File: src/rtl/arm7tdmi_operand2_stage_if.sv
// arm7tdmi_operand2_stage_if: decode-side, register-file and ALU-side signals of the operand-2 stage
interface arm7tdmi_operand2_stage_if;
   logic        flush;
   logic        in_valid;
   logic        in_ready;
   logic        imm_en;
   logic [11:0] immediate;
   logic [1:0]  shift_type;
   logic [4:0]  shift_amount;
   logic        shift_reg;
   logic [3:0]  shift_rs;
   logic [31:0] rm_data;
   logic        carry_in;
   logic        rs_rd_en;
   logic [3:0]  rs_addr;
   logic [31:0] rs_data;
   logic        out_valid;
   logic        out_ready;
   logic [31:0] op2_data;
   logic        op2_carry;
   modport master (
      output flush, in_valid, imm_en, immediate, shift_type, shift_amount, shift_reg, shift_rs,
             rm_data, carry_in, rs_data, out_ready,
      input  in_ready, rs_rd_en, rs_addr, out_valid, op2_data, op2_carry
   );
   modport slave (
      input  flush, in_valid, imm_en, immediate, shift_type, shift_amount, shift_reg, shift_rs,
             rm_data, carry_in, rs_data, out_ready,
      output in_ready, rs_rd_en, rs_addr, out_valid, op2_data, op2_carry
   );
endinterface

File: src/rtl/arm7tdmi_operand2_stage.sv
// arm7tdmi_operand2_stage: barrel shifter / rotated-immediate expander producing ALU operand 2 and carry-out
module arm7tdmi_operand2_stage #(
   parameter int RS_READ_LATENCY = 1
) (
   input logic clk,
   input logic rst,
   arm7tdmi_operand2_stage_if.slave bus
);
   localparam logic [1:0] LSL = 2'd0;
   localparam logic [1:0] LSR = 2'd1;
   localparam logic [1:0] ASR = 2'd2;
   typedef enum logic {IDLE, RS_WAIT} state_t;
   state_t      state, state_n;
   logic [1:0]  cnt, cnt_n;
   logic        out_valid, out_valid_n;
   logic [31:0] op2_data, op2_data_n;
   logic        op2_carry, op2_carry_n;
   logic [1:0]  type_q, type_n;
   logic [31:0] rm_q, rm_n;
   logic        ci_q, ci_n;
   logic        accept;
   logic        reg_op;
   logic [32:0] imm_res;
   logic [32:0] reg_res;
   logic        unused_rs;
   // Immediate-encoded shift; returns {carry, result}; amount 0 encodes LSL#0, LSR#32, ASR#32, RRX
   function automatic logic [32:0] sh_imm(input logic [31:0] d, input logic [1:0] t, input logic [4:0] a,
                                          input logic ci);
      logic [32:0] l, r, as;
      logic [31:0] ro;
      l  = {1'b0, d} << a;
      r  = {d, 1'b0} >> a;
      as = 33'($signed({d, 1'b0}) >>> a);
      ro = (d >> a) | (d << (6'd32 - {1'b0, a}));
      return (a == 5'd0) ?
         ((t == LSL) ? {ci, d} : (t == LSR) ? {d[31], 32'd0} : (t == ASR) ? {33{d[31]}} : {d[0], ci, d[31:1]}) :
         ((t == LSL) ? l : (t == LSR) ? {r[0], r[32:1]} : (t == ASR) ? {as[0], as[32:1]} : {ro[31], ro});
   endfunction
   // Register-specified shift by the full low byte of Rs, including the >=32 cases
   function automatic logic [32:0] sh_reg(input logic [31:0] d, input logic [1:0] t, input logic [7:0] n,
                                          input logic ci);
      logic big;
      big = n[7:5] != 3'd0;
      return (n == 8'd0) ? {ci, d} :
             (t == 2'd3) ? ((n[4:0] == 5'd0) ? {d[31], d} : sh_imm(d, t, n[4:0], ci)) :
             !big ? sh_imm(d, t, n[4:0], ci) :
             (t == ASR) ? {33{d[31]}} :
             (n != 8'd32) ? 33'd0 :
             (t == LSL) ? {d[0], 32'd0} : {d[31], 32'd0};
   endfunction
   // 8-bit immediate rotated right by twice the 4-bit rotate field
   function automatic logic [32:0] rot_imm(input logic [11:0] im, input logic ci);
      logic [4:0]  rot;
      logic [31:0] r;
      rot = {im[11:8], 1'b0};
      r   = ({24'd0, im[7:0]} >> rot) | ({24'd0, im[7:0]} << (6'd32 - {1'b0, rot}));
      return {(rot == 5'd0) ? ci : r[31], r};
   endfunction
   assign bus.in_ready  = (state == IDLE) && (!out_valid || bus.out_ready) && !bus.flush;
   assign accept        = bus.in_valid && bus.in_ready;
   assign reg_op        = bus.shift_reg && !bus.imm_en;
   assign bus.rs_rd_en  = accept && reg_op;
   assign bus.rs_addr   = bus.rs_rd_en ? bus.shift_rs : 4'd0;
   assign bus.out_valid = out_valid;
   assign bus.op2_data  = op2_data;
   assign bus.op2_carry = op2_carry;
   assign imm_res       = bus.imm_en ? rot_imm(bus.immediate, bus.carry_in)
                                     : sh_imm(bus.rm_data, bus.shift_type, bus.shift_amount, bus.carry_in);
   assign reg_res       = sh_reg(rm_q, type_q, bus.rs_data[7:0], ci_q);
   assign unused_rs     = ^bus.rs_data[31:8];
   // Next-state: accept, Rs wait countdown, result capture, drain and flush
   always_comb begin
      state_n     = state;
      cnt_n       = cnt;
      out_valid_n = out_valid && !bus.out_ready;
      op2_data_n  = op2_data;
      op2_carry_n = op2_carry;
      type_n      = type_q;
      rm_n        = rm_q;
      ci_n        = ci_q;
      if (bus.flush) begin
         state_n     = IDLE;
         cnt_n       = 2'd0;
         out_valid_n = 1'b0;
      end else if (accept && reg_op) begin
         state_n = RS_WAIT;
         cnt_n   = 2'(RS_READ_LATENCY - 1);
         type_n  = bus.shift_type;
         rm_n    = bus.rm_data;
         ci_n    = bus.carry_in;
      end else if (accept) begin
         out_valid_n              = 1'b1;
         {op2_carry_n, op2_data_n} = imm_res;
      end else if (state == RS_WAIT && cnt == 2'd0) begin
         state_n                  = IDLE;
         out_valid_n              = 1'b1;
         {op2_carry_n, op2_data_n} = reg_res;
      end else if (state == RS_WAIT) begin
         cnt_n = cnt - 2'd1;
      end
   end
   // State and datapath registers
   always_ff @(posedge clk) begin
      if (rst) begin
         state     <= IDLE;
         cnt       <= 2'd0;
         out_valid <= 1'b0;
         op2_data  <= 32'd0;
         op2_carry <= 1'b0;
         type_q    <= 2'd0;
         rm_q      <= 32'd0;
         ci_q      <= 1'b0;
      end else begin
         state     <= state_n;
         cnt       <= cnt_n;
         out_valid <= out_valid_n;
         op2_data  <= op2_data_n;
         op2_carry <= op2_carry_n;
         type_q    <= type_n;
         rm_q      <= rm_n;
         ci_q      <= ci_n;
      end
   end
endmodule
File: src/flat_wrapper.sv
// flat-port wrapper written by rule: the top's interface ports become plain ports
module arm7tdmi_operand2_stage_flat 
#(
   parameter int RS_READ_LATENCY = 1
)
  (clk, rst, bus_flush, bus_in_valid, bus_imm_en, bus_immediate, bus_shift_type, bus_shift_amount, bus_shift_reg, bus_shift_rs, bus_rm_data, bus_carry_in, bus_rs_data, bus_out_ready, bus_in_ready, bus_rs_rd_en, bus_rs_addr, bus_out_valid, bus_op2_data, bus_op2_carry);
  arm7tdmi_operand2_stage_if bus_i ();
  input logic clk;
  input logic rst;
  input wire logic [$bits(bus_i.flush)-1:0] bus_flush;
  input wire logic [$bits(bus_i.in_valid)-1:0] bus_in_valid;
  input wire logic [$bits(bus_i.imm_en)-1:0] bus_imm_en;
  input wire logic [$bits(bus_i.immediate)-1:0] bus_immediate;
  input wire logic [$bits(bus_i.shift_type)-1:0] bus_shift_type;
  input wire logic [$bits(bus_i.shift_amount)-1:0] bus_shift_amount;
  input wire logic [$bits(bus_i.shift_reg)-1:0] bus_shift_reg;
  input wire logic [$bits(bus_i.shift_rs)-1:0] bus_shift_rs;
  input wire logic [$bits(bus_i.rm_data)-1:0] bus_rm_data;
  input wire logic [$bits(bus_i.carry_in)-1:0] bus_carry_in;
  input wire logic [$bits(bus_i.rs_data)-1:0] bus_rs_data;
  input wire logic [$bits(bus_i.out_ready)-1:0] bus_out_ready;
  output wire logic [$bits(bus_i.in_ready)-1:0] bus_in_ready;
  output wire logic [$bits(bus_i.rs_rd_en)-1:0] bus_rs_rd_en;
  output wire logic [$bits(bus_i.rs_addr)-1:0] bus_rs_addr;
  output wire logic [$bits(bus_i.out_valid)-1:0] bus_out_valid;
  output wire logic [$bits(bus_i.op2_data)-1:0] bus_op2_data;
  output wire logic [$bits(bus_i.op2_carry)-1:0] bus_op2_carry;
  assign bus_i.flush = bus_flush;
  assign bus_i.in_valid = bus_in_valid;
  assign bus_i.imm_en = bus_imm_en;
  assign bus_i.immediate = bus_immediate;
  assign bus_i.shift_type = bus_shift_type;
  assign bus_i.shift_amount = bus_shift_amount;
  assign bus_i.shift_reg = bus_shift_reg;
  assign bus_i.shift_rs = bus_shift_rs;
  assign bus_i.rm_data = bus_rm_data;
  assign bus_i.carry_in = bus_carry_in;
  assign bus_i.rs_data = bus_rs_data;
  assign bus_i.out_ready = bus_out_ready;
  assign bus_in_ready = bus_i.in_ready;
  assign bus_rs_rd_en = bus_i.rs_rd_en;
  assign bus_rs_addr = bus_i.rs_addr;
  assign bus_out_valid = bus_i.out_valid;
  assign bus_op2_data = bus_i.op2_data;
  assign bus_op2_carry = bus_i.op2_carry;
  arm7tdmi_operand2_stage #(.RS_READ_LATENCY(RS_READ_LATENCY)) u_core (.clk(clk), .rst(rst), .bus(bus_i));
endmodule
File: config.mk
export PLATFORM = ihp-sg13g2
export DESIGN_NAME = arm7tdmi_operand2_stage_flat
export DESIGN_NICKNAME = d
export VERILOG_FILES = /design/src/rtl/arm7tdmi_operand2_stage_if.sv /design/src/rtl/arm7tdmi_operand2_stage.sv /design/src/flat_wrapper.sv
export SDC_FILE = /design/constraint.sdc
export NUM_CORES = 1
export LEC_CHECK = 0
export BUFFER_PORTS_ARGS = -buffer_cell sg13g2_buf_2
export CAP_MARGIN = 20
export CORE_ASPECT_RATIO = 0.9
export CORE_MARGIN = 22
export CORE_UTILIZATION = 60
export CTS_CLUSTER_DIAMETER = 200
export DETAILED_ROUTE_END_ITERATION = 16
export GPL_TIMING_DRIVEN = 0
export PLACE_DENSITY_LB_ADDON = 0.12
export SLEW_MARGIN = 20
export SYNTH_ARGS = -nofsm -noshare
export SYNTH_HDL_FRONTEND = slang
export SYNTH_SLANG_ARGS = --single-unit
File: constraint.sdc
create_clock -name clk -period 2.5 [get_ports clk]
set_input_delay 0.25 -clock clk [delete_from_list [all_inputs] [get_ports clk]]
set_output_delay 0.25 -clock clk [all_outputs]
set_load 0.02 [all_outputs]
==> results.cfg, run 1 <==
[global_routing]
antenna_found_initial = 0
grt_start_max_net_pins = 17
grt_pass1_wl_um = 206000
grt_usage = 0.243
grt_overflow = 0
grt_pass1_vias = 24000

[logic_synthesis]
synth.area.top_cells = mux4_1, mux2_1, dfrbpq_1
yosysSeqAreaShare = 0.106
synthCells = 2507
syn-cell-area_sq_um = 33200
synth-seq-cells = 72
synth_ff_type = dfrbpq_1
yosysTopAreaCellShare = 0.181
avgSynthCellArea_sq_um = 13.2
synth_cell_type_count = 37
synth_top_area_cell = mux4_1
synth_warnings = 1

[power_and_ir_drop]
switchingPower_mw = 1.97
p_clk_frac = 0.260
p_int_mw = 3.58
power_mw = 5.54
power_frac_seq = 0.290
combPwrFrac = 0.450
ir_drop_v = 0.00371
switching_share = 0.355
p_leak_nw = 1280
p_per_area_nw_per_um2 = 149

[timing]
skew_ps = 8.46
tightestPinTransition_ps = 526
timing.fmax_ghz = 0.385
finalSetupViolations = 9
finalMaxSlewViolations = 0
finalCritPeriodShare = 1.04
fanout_violations = 1
hold_ws_ps = 198
final_hold_viol_count = 0
min_period_ps = 2600
tns_ps = -278
slew_headroom = 0.790
setup_ws_ps = -100

[drt]
ant_nets = 0
drc_errors = 0
vias = 25800
viasPerCell = 8.73
drt_iter0_drc = 4464
drtPass1Iterations = 6
drt_wl_total_um = 150000
wl_per_cell_um = 50.7

[cells_and_area]
drive_gt1_frac = 0.123
antennaDiodeCount = 0
fillers = 2753
utilization = 0.687
area_growth_pct = 12.5
nets = 3046

[worst_setup_path]
rr_worst_depth = 13
r2r_end = u_core.bus.op2_data[23]$_SDFFE_PP0P_
crit_required_ps = 2680
regToRegStartpoint = u_core.rm_q[31]$_SDFFE_PP0P_
regToRegSetupSlack_ps = 20
end_kind = register
start_kind = primary input
worst_ep_arrival_time_ps = 2780
cp_max_fo = 8
worst-setup-path-type = in -> reg

[floorplan]
tap_cells = 0
floorplan.die_area_sq_um = 78000
die-height_um = 267
placementRows = 58
fp.dieW_um = 292
initial_utilization = 0.611
core-area_sq_um = 54300
io_pins = 135

[placement]
portBuffers = 68
gp_congestion = 0.844
dp_hpwl_um = 126000

[job]
max_cap_viol_count = 0

[clock_tree]
htree_levels = 4
cts.clk_slew.worst_paths_ps = 30
clk_path_buf_depth = 2
hold_buffers = 0
cts_tree = done
cts_root_buf = buf_8
clk_latency_ps = 300
cts_buffers = 17
clkSinkCount = 72

[status]
status = finished, violations left
violations = fanout limit, setup timing

[hold_path]
worstHoldPathCells = 3
holdPathEnd = u_core.ci_q$_SDFFE_PP0P_
hold_class = in -> reg
hold_start = bus_carry_in
what timing repair did:
| action | in CTS | in global routing |
|---|---|---|
| setup buffers | 0 | 7 |
| pin swaps | 3 | 8 |
| resized for setup | 37 | 21 |
| setup endpoints to repair | 37 | 22 |
worst max-delay path, stage by stage:
cell and delay (ps):
buf_4 80, buf_8 80, buf_4 140, buf_4 140, buf_1 240, buf_8 150
buf_2 200, buf_4 170, buf_2 190, mux2_1 240, o21ai_1 230, a21oi_1 130
o21ai_1 170, a221oi_1 150, or4_1 200
metal layers:
metal | share of wire | routed length [um] | up-vias | track usage
Metal5 | 0.11 | 17100 | - | 0.0699
Metal4 | 0.17 | 26300 | 1100 | 0.0661
Metal3 | 0.42 | 62400 | 3383 | 0.395
Metal2 | 0.29 | 44200 | 11200 | 0.444
Metal1 | - | - | 10200 | -
synthesized netlist by cell type (68+ instances only):
master    number
a22oi_1      101
nand3_1       96
buf_1        196
a221oi_1      92
mux2_1       258
nand2_1      256
nor2_1       177
dfrbpq_1      72
a21oi_1      237
buf_2        131
o21ai_1      222
and2_1        68
mux4_1       158
through the flow:
stage | cell area [sq um] | setup slack [ps] | cells
global placement | 34300 | 198 | 2646
global route | 37300 | -1.81 | 2957
CTS | 37200 | 0.673 | 2949
detailed placement | 36300 | -1030 | 2924
floorplan | 33700 | 849 | 2578
finish | 37300 | -100 | 2957
state kept, by name, summed over array words and instances (netlist names):
name and cells:
u_core.rm_q 32, u_core.bus.out_valid 1, u_core.ci_q 1, u_core.type_q 2
u_core.bus.op2_data 32, u_core.bus.op2_carry 1, u_core.cnt 2, u_core.state 1
logic make-up after synthesis:
kind of cell,share of synthesized area
XOR/XNOR,0.00263
AND/OR/NAND/NOR,0.221
buffers and inverters,0.134
AO/OA/AOI/OAI,0.213
other,0.000219
multiplexers,0.323
flip-flops,0.106
layout make-up:
type | count | area (sq um) | area share
multi-input combinational | 1971 | 25200 | 0.676
sequential | 72 | 3530 | 0.0945
clock buffer | 17 | 749 | 0.0201
inverter | 54 | 301 | 0.00807
tie | 72 | 523 | 0.0140
timing repair buffer | 354 | 2820 | 0.0756
clock inverter | 8 | 43.5 | 0.00117
buffer | 409 | 4140 | 0.111
worst max-delay path by stage:
| stage | startpoint | endpoint | slack [ps] | depth (start not counted) |
|---|---|---|---|---|
| 6_report | bus_shift_amount[0] | u_core.bus.op2_data[30]$_SDFFE_PP0P_ | -100 | 15 |
| 3_5_place_dp | bus_shift_amount[0] | u_core.bus.op2_data[15]$_SDFFE_PP0P_ | -1030 | 17 |
| 3_3_place_gp | bus_rs_data[0] | u_core.bus.op2_data[31]$_SDFFE_PP0P_ | 200 | 11 |
| 5_1_grt | bus_rs_data[3] | u_core.bus.op2_data[28]$_SDFFE_PP0P_ | -2 | 17 |
| 2_1_floorplan | bus_rs_data[0] | u_core.bus.op2_data[4]$_SDFFE_PP0P_ | 850 | 10 |
| 4_1_cts | bus_rs_data[0] | u_core.bus.op2_data[31]$_SDFFE_PP0P_ | 0.7 | 16 |
power groups by stage:
stage | clock [mW] | combinational [mW] | sequential, mW
after floorplan | 0 | 1.53 | 1.62
after global placement | 0 | 2.16 | 1.62
after detailed placement | 0 | 2.32 | 1.62
after CTS | 1.45 | 2.33 | 1.60
after global routing | 1.50 | 2.49 | 1.61
final | 1.44 | 2.50 | 1.61
cell usage in the layout (no fill, tap or decap), types with 17 or more instances in the layout:
master / count
a22oi_1: 101
mux2_1: 257
nor2b_1: 42
a21o_1: 34
nand2b_1: 42
mux4_1: 158
buf_2: 241
buf_4: 54
a21oi_1: 237
dfrbpq_1: 72
and2_1: 68
nor3_1: 52
buf_16: 17
tiehi: 72
inv_1: 60
nor2_1: 177
buf_8: 35
nand4_1: 25
nand3_1: 96
o21ai_1: 222
nand2_1: 256
or2_1: 25
buf_1: 433
nor4_1: 23
a221oi_1: 92
Power figures use the tool's default switching activity.
==> run 2: changes to the inputs <==
--- a/config.mk
+++ b/config.mk
@@ -10,10 +10,11 @@
 export CORE_ASPECT_RATIO = 0.9
 export CORE_MARGIN = 22
 export CORE_UTILIZATION = 60
+export CTS_BUF_LIST = sg13g2_buf_4 sg13g2_buf_8
 export CTS_CLUSTER_DIAMETER = 200
 export DETAILED_ROUTE_END_ITERATION = 16
 export GPL_TIMING_DRIVEN = 0
-export PLACE_DENSITY_LB_ADDON = 0.12
+export PLACE_DENSITY = 0.78
 export SLEW_MARGIN = 20
 export SYNTH_ARGS = -nofsm -noshare
 export SYNTH_HDL_FRONTEND = slang
==> results.cfg, run 2 (synthesis results as in run 1) <==
[global_routing]
grt_start_max_net_pins = 17
grt_usage = 0.241
grt_pass1_vias = 24100
antenna_found_initial = 0
grt_overflow = 0
grt_pass1_wl_um = 205000

[worst_setup_path]
worst_ep_arrival_time_ps = 2660
start_kind = primary input
cp_num_cells = 13
cp_max_fo = 8
rr_worst_depth = 13
end_kind = register
crit_path_top_delay_cell = mux4_1
crit_family = buffers and inverters
cp_slowest_stage_delay_ps = 350
crit_required_ps = 2610
critPathBufInv = 6
worst-setup-path-type = in -> reg
crit_top_cell = buf_4
critical_path.cell_chain = buf_4 -> buf_2 -> buf_4 -> buf_2 -> buf_4 -> buf_1 -> mux4_1 -> mux2_1 -> mux2_1 -> nand2_1 -> nand4_1 -> a221oi_1 -> a21oi_1

[floorplan]
fp.dieW_um = 292
die-height_um = 267
io_pins = 135
placementRows = 58
initial_utilization = 0.611
floorplan.die_area_sq_um = 78000
tap_cells = 0
core-area_sq_um = 54300

[status]
violations = fanout limit, setup timing
status = finished, violations left

[power_and_ir_drop]
p_per_area_nw_per_um2 = 135
p_leak_nw = 1290
power_mw = 5.00
ir_drop_v = 0.00277

[hold_path]
hold_class = in -> reg
worstHoldPathCells = 3

[timing]
skew_ps = 6.49
min_period_ps = 2550
finalCritPeriodShare = 1.02
finalSetupViolations = 7
hold_ws_ps = 257
rsz0062_at_grt = no
slew_headroom = 0.782
fanout_violations = 1
finalMaxSlewViolations = 0
setup_ws_ps = -50.9
final_hold_viol_count = 0
timing.fmax_ghz = 0.392
tightestPinTransition_ps = 546

[cells_and_area]
final_common_cell = buf_1
area_growth_pct = 11.8
utilization = 0.683
final_cell_mix = buf_1, nand2_1, mux2_1, buf_2, a21oi_1
antennaDiodeCount = 0
nets = 3044
reg_top3 = u_core.bus.op2_data: 32 flops, u_core.rm_q: 32 flops
fillers = 2795
drive_gt1_frac = 0.128

[job]
max_cap_viol_count = 0

[clock_tree]
cts_root_buf = buf_8
clk_latency_ps = 230
hold_buffers = 0
clkSinkCount = 72
cts_tree = done
cts.clk_slew.worst_paths_ps = 30
cts_buffers = 17
htree_levels = 4
clk_path_buf_depth = 2

[drt]
metal4_wirelength_um = 27100
ant_nets = 0
drtPass1Iterations = 7
wirelength_metal2_um = 44500
drc_errors = 0
wl_per_cell_um = 50.8
drt_iter0_drc = 4797
drt_wl_total_um = 150000
viasPerCell = 8.87
wl_metal3_um = 61600
vias = 26200

[placement]
gp_congestion = 0.805
portBuffers = 68
dp_hpwl_um = 125000
==> run 2: changes by cell type in the layout (fill, tap and decap cells not counted) <==
cell,delta
buf_8,+18
buf_16,-16
buf_1,-14
buf_4,+12
a21oi_1,-2
a21oi_2,+2
buf_2,-2
mux2_1,-1
mux2_2,+1
==> run 2: where the power goes <==
group | internal (mW) | switching (mW)
clock | 0.505 | 0.381
combinational | 1.02 | 1.49
sequential | 1.59 | 0.0106
==> run 2: final cells by class <==
| class | count | area (sq um) | share of cell area |
|---|---|---|---|
| multi-input combinational | 1971 | 25200 | 0.680 |
| buffer | 409 | 4140 | 0.112 |
| sequential | 72 | 3530 | 0.0951 |
| timing repair buffer | 352 | 2920 | 0.0788 |
| tie | 72 | 523 | 0.0141 |
| clock buffer | 17 | 401 | 0.0108 |
| inverter | 54 | 301 | 0.00812 |
| clock inverter | 8 | 43.5 | 0.00117 |
==> run 2: final timing paths <==
check                                                          start                                    to  slack (ps)
worst max-delay path                                  bus_rs_data[1]  u_core.bus.op2_data[13]$_SDFFE_PP0P_         -50
worst min-delay path                                    bus_carry_in              u_core.ci_q$_SDFFE_PP0P_         260
worst max register to register          u_core.rm_q[31]$_SDFFE_PP0P_  u_core.bus.op2_data[26]$_SDFFE_PP0P_          70
worst min register to register  u_core.bus.op2_data[27]$_SDFFE_PP0P_  u_core.bus.op2_data[27]$_SDFFE_PP0P_         300
==> run 2: stage by stage <==
stage | instance area [sq um] | cells | setup WS, ps | setup TNS [ps]
6_report | 37100 | 2955 | -50.9 | -186
3_5_place_dp | 36300 | 2925 | -1120 | -26050
5_1_grt | 37100 | 2955 | 4.10 | 0
4_1_cts | 37000 | 2954 | 1.93 | 0
3_3_place_gp | 34300 | 2646 | 256 | 0
2_1_floorplan | 33700 | 2578 | 849 | 0
==> run 2: metal layers <==
metal / share of wire / GRT usage
Metal2: 0.30 / 0.444
Metal3: 0.41 / 0.390
Metal4: 0.18 / 0.0710
Metal5: 0.11 / 0.0654
==> run 2: what timing repair did <==
item / CTS / global route
setup buffers: 4 / 1
pin swaps: 11 / 14
gates resized for setup: 60 / 29
setup endpoints to repair: 33 / 22
==> run 2: worst min-delay path: stages <==
cell,delay [ps]
buf_2,90
nand2_1,50
a21oi_1,50
